$ cat src/rtl/adc_lvds_pkg.sv
// Shared encodings, FSM state type and frame-geometry helpers for the LVDS ADC serializer.
package adc_lvds_pkg;

    localparam int unsigned ADC_MODE_BYTE = 1;
    localparam int unsigned ADC_MODE_BIT  = 0;
    localparam int unsigned ADC_ORDER_MSB = 1;
    localparam int unsigned ADC_ORDER_LSB = 0;

    typedef enum logic [0:0] {
        AdcIdle = 1'b0,
        AdcRun  = 1'b1
    } adc_state_e;

    typedef struct packed {
        logic [31:0] n;     // serial bits per lane per frame
        logic [31:0] half;  // ceil(n/2): cycles with Fclk high
    } adc_geom_t;

    function automatic adc_geom_t adc_frame_geom(input int unsigned bits,
                                                 input int unsigned wires);
        adc_geom_t g;
        g.n    = bits / wires;
        g.half = (g.n + 32'd1) / 32'd2;
        return g;
    endfunction

    // Sample bit index carried by 'lane' at serial position 'step' of a frame.
    function automatic int unsigned adc_lane_bit_idx(input int unsigned lane,
                                                     input int unsigned step,
                                                     input int unsigned n,
                                                     input int unsigned wires,
                                                     input int unsigned mode,
                                                     input int unsigned order);
        int unsigned j;
        j = (order == ADC_ORDER_MSB) ? (n - 1 - step) : step;
        return (mode == ADC_MODE_BYTE) ? (lane * n + j) : (lane + j * wires);
    endfunction

endpackage

$ cat src/rtl/adc_lane_shifter.sv
// One ADC channel: holds the last loaded sample and shifts it out over C_AdcWireInt lanes,
// LSB of each lane register first, after permuting bits into emission order at load time.
module adc_lane_shifter
    import adc_lvds_pkg::*;
#(
    parameter int unsigned C_AdcWireInt      = 2,
    parameter int unsigned C_AdcBits         = 16,
    parameter int unsigned C_AdcBytOrBitMode = 1,
    parameter int unsigned C_AdcMsbOrLsbFst  = 1
) (
    input  logic                    clk_i,
    input  logic                    rst_i,
    input  logic                    load_i,
    input  logic                    reload_i,
    input  logic [C_AdcBits-1:0]    sample_i,
    output logic [C_AdcWireInt-1:0] data_o
);

    localparam adc_geom_t   Geom = adc_frame_geom(C_AdcBits, C_AdcWireInt);
    localparam int unsigned N    = Geom.n;
    localparam int unsigned IdxW = (C_AdcBits > 1) ? $clog2(C_AdcBits) : 1;

    logic [C_AdcBits-1:0]             sample_q, sample_d, src;
    logic [C_AdcWireInt-1:0][N-1:0]   sr_q, sr_d;

    always_comb begin
        src      = reload_i ? sample_q : sample_i;
        sample_d = sample_q;
        for (int k = 0; k < int'(C_AdcWireInt); k++) begin
            sr_d[k] = sr_q[k] >> 1;
        end
        if (load_i || reload_i) begin
            sample_d = src;
            for (int k = 0; k < int'(C_AdcWireInt); k++) begin
                for (int i = 0; i < int'(N); i++) begin
                    sr_d[k][i] = src[IdxW'(adc_lane_bit_idx(k, i, N, C_AdcWireInt,
                                                            C_AdcBytOrBitMode,
                                                            C_AdcMsbOrLsbFst))];
                end
            end
        end
    end

    always_ff @(posedge clk_i) begin
        if (rst_i) begin
            sample_q <= '0;
            sr_q     <= '0;
        end else begin
            sample_q <= sample_d;
            sr_q     <= sr_d;
        end
    end

    for (genvar k = 0; k < C_AdcWireInt; k++) begin : g_lane
        assign data_o[k] = sr_q[k][0];
    end

endmodule

$ cat src/rtl/adc_lvds_serializer.sv
// Multi-lane LVDS ADC serializer: framing FSM, handshake, Fclk/FrameStart and Underflow.
// Define ADC_SER_TESTPAT_EN to add the TestPatEn input and the internal ramp pattern source.
module adc_lvds_serializer
    import adc_lvds_pkg::*;
#(
    parameter int unsigned C_AdcChnls        = 2,
    parameter int unsigned C_AdcWireInt      = 2,
    parameter int unsigned C_AdcBits         = 16,
    parameter int unsigned C_AdcBytOrBitMode = 1,
    parameter int unsigned C_AdcMsbOrLsbFst  = 1
) (
    input  logic                               SysClk,
    input  logic                               SysRst,
`ifdef ADC_SER_TESTPAT_EN
    input  logic                               TestPatEn,
`endif
    input  logic [C_AdcChnls*C_AdcBits-1:0]    S_Data,
    input  logic                               S_Valid,
    output logic                               S_Ready,
    output logic [C_AdcChnls*C_AdcWireInt-1:0] Data,
    output logic                               Fclk,
    output logic                               FrameStart,
    output logic                               Underflow
);

    localparam adc_geom_t       Geom    = adc_frame_geom(C_AdcBits, C_AdcWireInt);
    localparam int unsigned     N       = Geom.n;
    localparam int unsigned     Half    = Geom.half;
    localparam int unsigned     CntW    = (N > 1) ? $clog2(N) : 1;
    localparam logic [CntW-1:0] CntLast = CntW'(N - 1);

    adc_state_e      state_q;
    logic [CntW-1:0] bit_cnt_q, cnt_nxt;
    logic            fclk_q, frame_start_q, underflow_q, rdy_q;
    logic            tp_en, at_last, at_bound, hs;
    logic            load_new, load_old, load_tp, load_any;

    assign at_last  = (state_q == AdcRun) && (bit_cnt_q == CntLast);
    assign at_bound = (state_q == AdcIdle) || at_last;
    assign S_Ready  = rdy_q && !tp_en;
    assign hs       = S_Valid && S_Ready;

    // S_Ready is only ever high at a frame boundary, so a handshake always loads.
    assign load_new = hs;
    assign load_tp  = tp_en && at_bound;
    assign load_old = at_last && !tp_en && !S_Valid;
    assign load_any = load_new || load_tp || load_old;

    assign cnt_nxt  = at_bound ? '0 : bit_cnt_q + CntW'(1);

    always_ff @(posedge SysClk) begin
        if (SysRst) begin
            state_q       <= AdcIdle;
            bit_cnt_q     <= '0;
            fclk_q        <= 1'b0;
            frame_start_q <= 1'b0;
            underflow_q   <= 1'b0;
            rdy_q         <= 1'b1;
        end else begin
            frame_start_q <= load_any;
            if (load_old) begin
                underflow_q <= 1'b1;
            end
            unique case (state_q)
                AdcIdle: begin
                    if (load_any) begin
                        state_q   <= AdcRun;
                        bit_cnt_q <= cnt_nxt;
                        fclk_q    <= (32'(cnt_nxt) < Half);
                        rdy_q     <= (cnt_nxt == CntLast);
                    end
                end
                AdcRun: begin
                    bit_cnt_q <= cnt_nxt;
                    fclk_q    <= (32'(cnt_nxt) < Half);
                    rdy_q     <= (cnt_nxt == CntLast);
                end
                default: begin
                    state_q <= AdcIdle;
                end
            endcase
        end
    end

    assign Fclk       = fclk_q;
    assign FrameStart = frame_start_q;
    assign Underflow  = underflow_q;

`ifdef ADC_SER_TESTPAT_EN
    logic [C_AdcBits-1:0] ramp_q;

    assign tp_en = TestPatEn;

    always_ff @(posedge SysClk) begin
        if (SysRst) begin
            ramp_q <= '0;
        end else if (load_tp) begin
            ramp_q <= ramp_q + C_AdcBits'(1);
        end
    end
`else
    assign tp_en = 1'b0;
`endif

    for (genvar c = 0; c < C_AdcChnls; c++) begin : g_chnl
        logic [C_AdcBits-1:0] ch_sample;

`ifdef ADC_SER_TESTPAT_EN
        assign ch_sample = load_tp ? ramp_q : S_Data[c*C_AdcBits +: C_AdcBits];
`else
        assign ch_sample = S_Data[c*C_AdcBits +: C_AdcBits];
`endif

        adc_lane_shifter #(
            .C_AdcWireInt      (C_AdcWireInt),
            .C_AdcBits         (C_AdcBits),
            .C_AdcBytOrBitMode (C_AdcBytOrBitMode),
            .C_AdcMsbOrLsbFst  (C_AdcMsbOrLsbFst)
        ) u_shifter (
            .clk_i    (SysClk),
            .rst_i    (SysRst),
            .load_i   (load_new || load_tp),
            .reload_i (load_old),
            .sample_i (ch_sample),
            .data_o   (Data[c*C_AdcWireInt +: C_AdcWireInt])
        );
    end

endmodule

$ cat config.mk
export PLATFORM = ihp-sg13g2
export DESIGN_NAME = adc_lvds_serializer
export DESIGN_NICKNAME = d
export VERILOG_FILES = /design/src/rtl/adc_lvds_pkg.sv /design/src/rtl/adc_lane_shifter.sv /design/src/rtl/adc_lvds_serializer.sv
export SDC_FILE = /design/constraint.sdc
export NUM_CORES = 1
export LEC_CHECK = 0
export BUFFER_PORTS_ARGS = -buffer_cell sg13g2_buf_2
export CAP_MARGIN = 20
export CORE_MARGIN = 22
export CORE_UTILIZATION = 62
export CTS_CLUSTER_DIAMETER = 200
export DETAILED_ROUTE_END_ITERATION = 8
export GPL_TIMING_DRIVEN = 0
export PLACE_DENSITY = 0.95
export SLEW_MARGIN = 0
export SYNTH_ARGS = -nofsm -noshare
export SYNTH_HDL_FRONTEND = slang
export SYNTH_SLANG_ARGS = --single-unit
$ cat constraint.sdc
create_clock -name SysClk -period 1.7 [get_ports SysClk]
set_clock_uncertainty 0.05 [all_clocks]
set_input_delay 0.34 -clock SysClk [delete_from_list [all_inputs] [get_ports SysClk]]
set_output_delay 0.34 -clock SysClk [all_outputs]
set_load 0.005 [all_outputs]
---- Yosys cells after proc, flatten, opt, wreduce, memory -nomap -nowiden ----
Index checks and enable logic that the tools add are counted.
Widths: inputs -> output; s select.
operators by class
  add/subtract/negate cells ............... 1
  $lt $le $gt $ge ......................... 1
  eq/ne operators ......................... 3
  mux-type cells .......................... 13
  bitwise gates (word level) .............. 2
  reductions and logical operators ........ 7
operators with widths
  operator             count
  $mux 16              2
  $mux 15              2
  $eq 3x3->1 const B   2
  $mux 3               2
  $pmux 3 s2           1
  $mux 1               4
  $pmux 1 s2           2
  $add 3x1->3 const B  1
  $logic_and 1x1->1    3
  $lt 3x3->1 const B   1
  $logic_or 1x1->1     2
  $ne 2x2->1 const B   1
  $not 1->1            2
  $reduce_or 2->1      1
  $logic_not 1->1      1
storage, ports and cells
  bits in registers ....................... 72
  output and inout port bits .............. 8
  word-level logic and storage cells ...... 43

---- Longest topological paths before layout ----
Gate-level depths: netlist of run 1.
  depth in word-level cells ............... 7
  depth in mapped cells ................... 7
  mapped depth without buffers ............ 4

---- Modules after synthesis ----
A second synthesis of run 1 with hierarchy kept.
second synthesis, totals
  cell total of the unflattened synthesis .. 354
  area total of the unflattened synthesis .. 6,479.2 um2
modules (own cells, without submodules)
  module               times used  cells each  area each (um2)
  adc_lane_shifter     2           157         2,903.0
  adc_lvds_serializer  1           40          673.1

---- Worst setup path before layout of run 1 ----
OpenSTA, ideal clock, no wires.
  path kind ............................... input port to flip-flop
  start ................................... input port S_Valid
  end ..................................... register g_chnl[1].u_shifter.sr_q[14] in the netlist's numbering
  setup time .............................. 0.131 ns
  arrival ................................. 0.887 ns
  data required time ...................... 1.519 ns
  path slack .............................. 0.633 ns
  stages .................................. 6
  buffers on the path ..................... 2
  cell sequence ........................... and2_1 > buf_2 > buf_1 > nand2_1 > and3_1 > nor3_1
on the way
  word-level cells in the longest chain between the ends .. 4
  elaborated cells on any way between the ends .. 6
RTL lines
  what                                         RTL line                                        RTL
  start, declared                              adc_lvds_serializer.sv:18                       input logic S_Valid,
  $logic_not 1->1                              adc_lvds_serializer.sv:46                       assign load_old = at_last && !tp_en && !S_Valid;
  $logic_and 1x1->1                            adc_lvds_serializer.sv:46
  $mux 16 or $logic_or 1x1->1 (tied branches)  adc_lane_shifter.sv:27, adc_lane_shifter.sv:32
  $mux 15 *                                    adc_lane_shifter.sv:32                          if (load_i || reload_i) begin
  end signal, assigned                         adc_lane_shifter.sv:50                          sr_q <= sr_d;
  end, declared                                adc_lane_shifter.sv:24                          logic [C_AdcWireInt-1:0][N-1:0] sr_q, sr_d;
Mark *: on every way between the ends. The rest lies on a longest branch, timed or not.
A chain may end at the register's enable or synchronous reset.

---- Final worst setup path of run 1 ----
  start ................................... register state_q
  end ..................................... register g_chnl[1].u_shifter.sr_q (netlist bit g_chnl[1].u_shifter.data_o[1])
on the way
  word-level cells in the longest chain between the ends .. 4
  elaborated cells on any way between the ends .. 5
RTL lines
  what                                         RTL line                                        RTL
  start, declared                              adc_lvds_serializer.sv:32                       adc_state_e state_q;
  start signal, assigned                       adc_lvds_serializer.sv:53                       state_q <= AdcIdle;
  start signal, assigned                       adc_lvds_serializer.sv:67                       state_q <= AdcRun;
  start signal, assigned                       adc_lvds_serializer.sv:79                       state_q <= AdcIdle;
  $logic_and 1x1->1 *                          adc_lvds_serializer.sv:38                       assign at_last = (state_q == AdcRun) && (bit_cnt_q == CntLast);
  $logic_and 1x1->1 *                          adc_lvds_serializer.sv:46
  $mux 16 or $logic_or 1x1->1 (tied branches)  adc_lane_shifter.sv:27, adc_lane_shifter.sv:32
  $mux 15 *                                    adc_lane_shifter.sv:32
Marks and branches as above.

==> results of run 1 <==
## cell usage in the layout, fill, tap and decap left out
cell type  instances
nand2_1          100
dfrbpq_1          72
tiehi             72
a21oi_1           51
buf_2             45
buf_1             42
nor2_1            22
buf_8             20
and3_1            17
nor3_2            12
inv_1             12
a22oi_1           11
nor3_1             8
and2_1             2
nand4_1            2
buf_4              2
nand2b_1           1
or2_1              1
buf_16             1
nor2_2             1
mux2_1             1
o21ai_1            1
xnor2_1            1
a221oi_1           1
or3_1              1
## tightest hold or removal path, stage by stage
cell     delay (ns)
buf_2          0.06
nand2_1        0.03
a21oi_1        0.05
## flip-flops by register name, summed over array words and instances, names as in the netlist
| signal | flops |
|---|---|
| bit_cnt_q | 3 |
| Fclk | 1 |
| g_chnl.u_shifter.data_o | 4 |
| FrameStart | 1 |
| g_chnl.u_shifter.sr_q | 28 |
| state_q | 1 |
| g_chnl.u_shifter.sample_q | 32 |
| rdy_q | 1 |
| Underflow | 1 |
## final timing paths
kind                                              startpoint                              end
worst min register to register  g_chnl[0].u_shifter.sr_q[11]     g_chnl[0].u_shifter.sr_q[10]
worst min-delay path                              S_Data[18]  g_chnl[1].u_shifter.sample_q[2]
worst max register to register                       state_q    g_chnl[1].u_shifter.data_o[1]
worst max-delay path                                 state_q    g_chnl[1].u_shifter.data_o[1]
## area by class of cell
type / instances / area share
inverters: 4 / 0.002917
clock inverters: 8 / 0.005834
flip-flops and latches: 72 / 0.4725
repair buffers: 64 / 0.07219
clock buffers: 17 / 0.05250
plain buffers: 29 / 0.04400
multi-input cells: 233 / 0.2800
tie cells: 72 / 0.07000
## through the flow
| step | hold WS [ns] | power [uW] | std cells | area [sq um] |
|---|---|---|---|---|
| after floorplan | 0.2178 | 2574 | 410 | 6490 |
| after global placement | 0.2211 | 2645 | 451 | 6862 |
| after detailed placement | 0.2362 | 2676 | 474 | 7029 |
| after CTS | 0.1294 | 3849 | 499 | 7464 |
| after global routing | 0.1231 | 3951 | 499 | 7464 |
| final | 0.1440 | 3846 | 499 | 7464 |
## where the power goes
group / internal (uW) / total, uW / switching (uW)
sequential: 2400 / 2420 / 25.7
clock: 722 / 1180 / 455
combinational: 92.8 / 246 / 153
## logic make-up after synthesis
| family | Yosys count | synth area share |
|---|---|---|
| muxes | 1 | 0.003037 |
| DFF | 72 | 0.5904 |
| other | 1 | 0.001215 |
| xor gates and xnor gates | 1 | 0.002430 |
| buffers and inverters | 33 | 0.05861 |
| AOI/OAI and AO/OA | 64 | 0.1014 |
| and+or+nand+nor | 167 | 0.2430 |
## per-layer routing
metal | vias up | wire [microns]
Metal1 | 1425 | -
Metal5 | - | 27
Metal4 | 4 | 1097
Metal2 | 1302 | 7078
Metal3 | 193 | 4821
==> flow_summary.ini, run 1 <==
[routing]
drt-initial-drc-count = 356
route.detailed.drc = 0
vias = 2924
routedWlPerCell_microns = 26.10
drt_pass1_iterations = 4
drtAntennaViolNets = 0
drt-total-wl_mm = 13.03
routed_via_density = 5.860

[final_layout]
diodes = 0
layout-drive-gt1-share = 0.1623
multi_input_area_sq_um = 2090
postLayoutCoreUtil = 0.8067
fin_nets = 528
area_growth_pct = 24.93
seqCellArea_sq_um = 3527
fill_cells = 328

[critical_path]
arrival_ns = 1.72
crit_path_end_kind = flop
cp.buffers_inverters = 4
worstSetupStartpointType = flop
r2r_slack_ns = 0.13
worstSetupPathType = reg -> reg
worstSetupPathDepth = 8
cpLargestDelayFamily = buffers and inverters
r2r_cells = 8
cp_max_fo = 8
required_ns = 1.84
crit_slowest_cell = nand4_1
cp_cell_sequence = buf_8, buf_1, nand4_1, nor2_2, buf_8, buf_1, a22oi_1, a21oi_1
slowest_delay_ns = 0.22

[sta]
fin_setup_tns_ns = 0
drv_slew = 0
setup_viol = 0
tightest_slew_ns = 0.2767
fanout_violations = 1
timing.slew.headroom = 0.8897
rsz0062_at_grt = false
layout_setup_ws_ns = 0.1278
clock.fmax_ghz = 0.6360
final.period_utilization = 0.9248
post-route-min-period_ns = 1.572
hold_viol_final = 0

[place]
port_buffers = 41
dpl_worst_slack_ns = 0.05181
dp_hpwl_mm = 9.823
place.gp.congestion = 0.4966

[synthesis]
yosys_most_used_dff = dfrbpq_1
ys_seq_area_frac = 0.5904
synth_cells = 339
yosysMostFrequentCell = nand2_1
synth.avg_cell_area_sq_um = 17.62
ys_top_cells_by_count = nand2_1 (100), dfrbpq_1 (72), a21oi_1 (51), nor2_1 (22), buf_1 (19)
synth_top_area_frac = 0.5904
ys_warn_count = 1
synth_top_cell_by_area = dfrbpq_1
synth-seq-cells = 72
synth_area_leaders = dfrbpq_1 (59%), nand2_1 (12%), a21oi_1 (7.7%), and3_1 (3.6%), nor3_2 (3.3%)
syn_area_sq_um = 5975
ys_types = 25

[floorplanning]
core_sq_um = 9253
initial_core_util = 0.6457
die_width_microns = 142.2
n_tap_cell = 0
fp.dieH_microns = 142.2
dieArea_sq_um = 20210
ios = 43
rows = 25

[grt]
grtUsagemetal3 = 0.1224
grt_use_metal4 = 0.007062
grt.total_usage = 0.09225
grt_max_degree = 17
first_global_vias = 2857
grt_overflow_total = 0
grt_pass1_wl_mm = 19.90
antenna_found_initial = 0
top_usage_layer = Metal2
grt.metal2_usage = 0.2582

[clock_tree]
cts_resized = 0
cts.sink_count = 72
clk_pin_slew_worst_paths_ns = 0.03
htree_levels = 4
cts_buffer_depth = 2
cts_hold_buf = 0
cts_tree = done
cts_root_buf = buf_4
cts_setup_buffers = 0
cts-buffers-inserted = 17
clk-insertion-delay-late_ns = 0.33

[power_and_ir_drop]
powerDensity_nw_per_um2 = 515.2
leakagePower_uw = 0.1668
peakVddDrop_mv = 4.315

[status]
failed_checks = max-fanout violations
outcome = complete, but fails checks

[worst_hold_path]
hold_path.class = in -> reg
min_path_cells = 3

[run]
cap_violations = 0
No activity file was read; power rests on OpenSTA's default activity.
==> inputs of run 2 (changes only) <==
--- a/config.mk
+++ b/config.mk
@@ -8,11 +8,11 @@
 export BUFFER_PORTS_ARGS = -buffer_cell sg13g2_buf_2
 export CAP_MARGIN = 20
 export CORE_MARGIN = 22
-export CORE_UTILIZATION = 62
+export CORE_UTILIZATION = 60
 export CTS_CLUSTER_DIAMETER = 200
 export DETAILED_ROUTE_END_ITERATION = 8
 export GPL_TIMING_DRIVEN = 0
-export PLACE_DENSITY = 0.95
+export PLACE_DENSITY = 0.93
 export SLEW_MARGIN = 0
 export SYNTH_ARGS = -nofsm -noshare
 export SYNTH_HDL_FRONTEND = slang
==> flow_summary.ini, run 2 (synthesized netlist as in run 1, its figures left out) <==
[critical_path]
cp_max_fo = 8
required_ns = 1.84
crit_path_end_kind = flop
worstSetupStartpointType = flop
worstSetupPathType = reg -> reg
r2r_slack_ns = 0.17
arrival_ns = 1.68

[final_layout]
max_flop_register = g_chnl.u_shifter.sample_q
layout-drive-gt1-share = 0.1640
final_cell_mix = nand2_1 (100), dfrbpq_1 (72), tiehi (72), a21oi_1 (51), buf_2 (45)
area_growth_pct = 25.17
layout_commonest_cell = nand2_1
fin_nets = 529
diodes = 0
largest_reg_flops = 32

[floorplanning]
initial_core_util = 0.6119
rows = 26
core_sq_um = 9765
ios = 43
die_width_microns = 143.8
fp.dieH_microns = 143.8
dieArea_sq_um = 20680
n_tap_cell = 0

[place]
port_buffers = 41
place.gp.congestion = 0.4893
dp_hpwl_mm = 9.328

[routing]
metal3_length_mm = 4.892
drt-initial-drc-count = 187
route.detailed.drc = 0
routed_via_density = 5.546
wl_metal4_microns = 530
wl_metal2_mm = 6.697
routedWlPerCell_microns = 24.26
drtAntennaViolNets = 0
vias = 2773
drt_pass1_iterations = 4
drt-total-wl_mm = 12.13

[sta]
post-route-min-period_ns = 1.534
tightest_slew_ns = 0.2591
drv_slew = 0
hold_ws_ns = 0.1412
rsz0062_at_grt = false
timing.slew.headroom = 0.8966
final.period_utilization = 0.9025
hold_viol_final = 0
fanout_violations = 1
fin_setup_tns_ns = 0
setup_viol = 0
clock.fmax_ghz = 0.6518

[grt]
grt_overflow_total = 0
grt_max_degree = 17
grt_pass1_wl_mm = 18.94
first_global_vias = 2811
antenna_found_initial = 0
grt.total_usage = 0.08582

[power_and_ir_drop]
leakagePower_uw = 0.1889
peakVddDrop_mv = 6.407
powerDensity_nw_per_um2 = 513.2

[worst_hold_path]
hold_path.class = in -> reg

[clock_tree]
cts_tree = done
cts_resized = 0
clk-insertion-delay-late_ns = 0.33
htree_levels = 4
cts.sink_count = 72
cts_hold_buf = 0
cts_root_buf = buf_4
clk_pin_slew_worst_paths_ns = 0.03
cts-buffers-inserted = 17
cts_setup_buffers = 0
cts_buffer_depth = 2

[status]
failed_checks = max-fanout violations
outcome = complete, but fails checks

[run]
cap_violations = 0
run 2: cell count changes in the layout (fill, tap and decap cells not counted):
cell / before / now
buf_4: 2 / 3
run 2: worst max-delay path, stage by stage (launching register included):
cell and delay, ns:
dfrbpq_1 0.19, buf_8 0.08, buf_1 0.14, nand4_1 0.14, buf_4 0.12, or2_1 0.12
buf_8 0.10, buf_8 0.08, buf_1 0.17, and3_1 0.13, nor3_2 0.08
run 2: cell type report:
class	instances	area, sq um
Tie cell	72	522.5
Sequential cell	72	3527
Timing Repair Buffer	65	553.4
Clock inverter	8	43.55
Clock buffer	17	391.9
Inverter	4	21.77
Fill cell	417	2286
Multi-Input combinational cell	233	2090
Buffer	29	328.4
run 2: stage by stage:
step | power, uW | cell area [sq um] | setup slack (ns) | util | instances
5_1_grt | 3941 | 7479 | 0.03846 | 0.7659 | 500
6_report | 3838 | 7479 | 0.1657 | 0.7659 | 500
3_5_place_dp | 2675 | 7029 | 0.05506 | 0.7198 | 474
2_1_floorplan | 2574 | 6490 | 0.6325 | - | 410
3_3_place_gp | 2646 | 6862 | 0.2891 | 0.7027 | 451
4_1_cts | 3846 | 7464 | 0.1135 | 0.7644 | 499
run 2: worst paths after layout:
check / from / endpoint / depth (start not counted)
min: S_Data[18] / g_chnl[1].u_shifter.sample_q[2] / 3
max: state_q / g_chnl[0].u_shifter.sr_q[9] / 10
max reg2reg: state_q / g_chnl[0].u_shifter.sr_q[9] / 10
min reg2reg: g_chnl[0].u_shifter.sr_q[11] / g_chnl[0].u_shifter.sr_q[10] / 2
run 2: routing by layer:
metal	part of all wire	global-route usage	vias up
Metal5	0.00099	0	-
Metal4	0.044	0	2
Metal3	0.40	0.1230	91
Metal2	0.55	0.2345	1253
Metal1	-	-	1427
run 2: power breakdown:
group	total [uW]	switching (uW)	internal [uW]
combinational	239	146	92.7
clock	1180	455	722
sequential	2420	24.9	2400
total	3840	626	3210
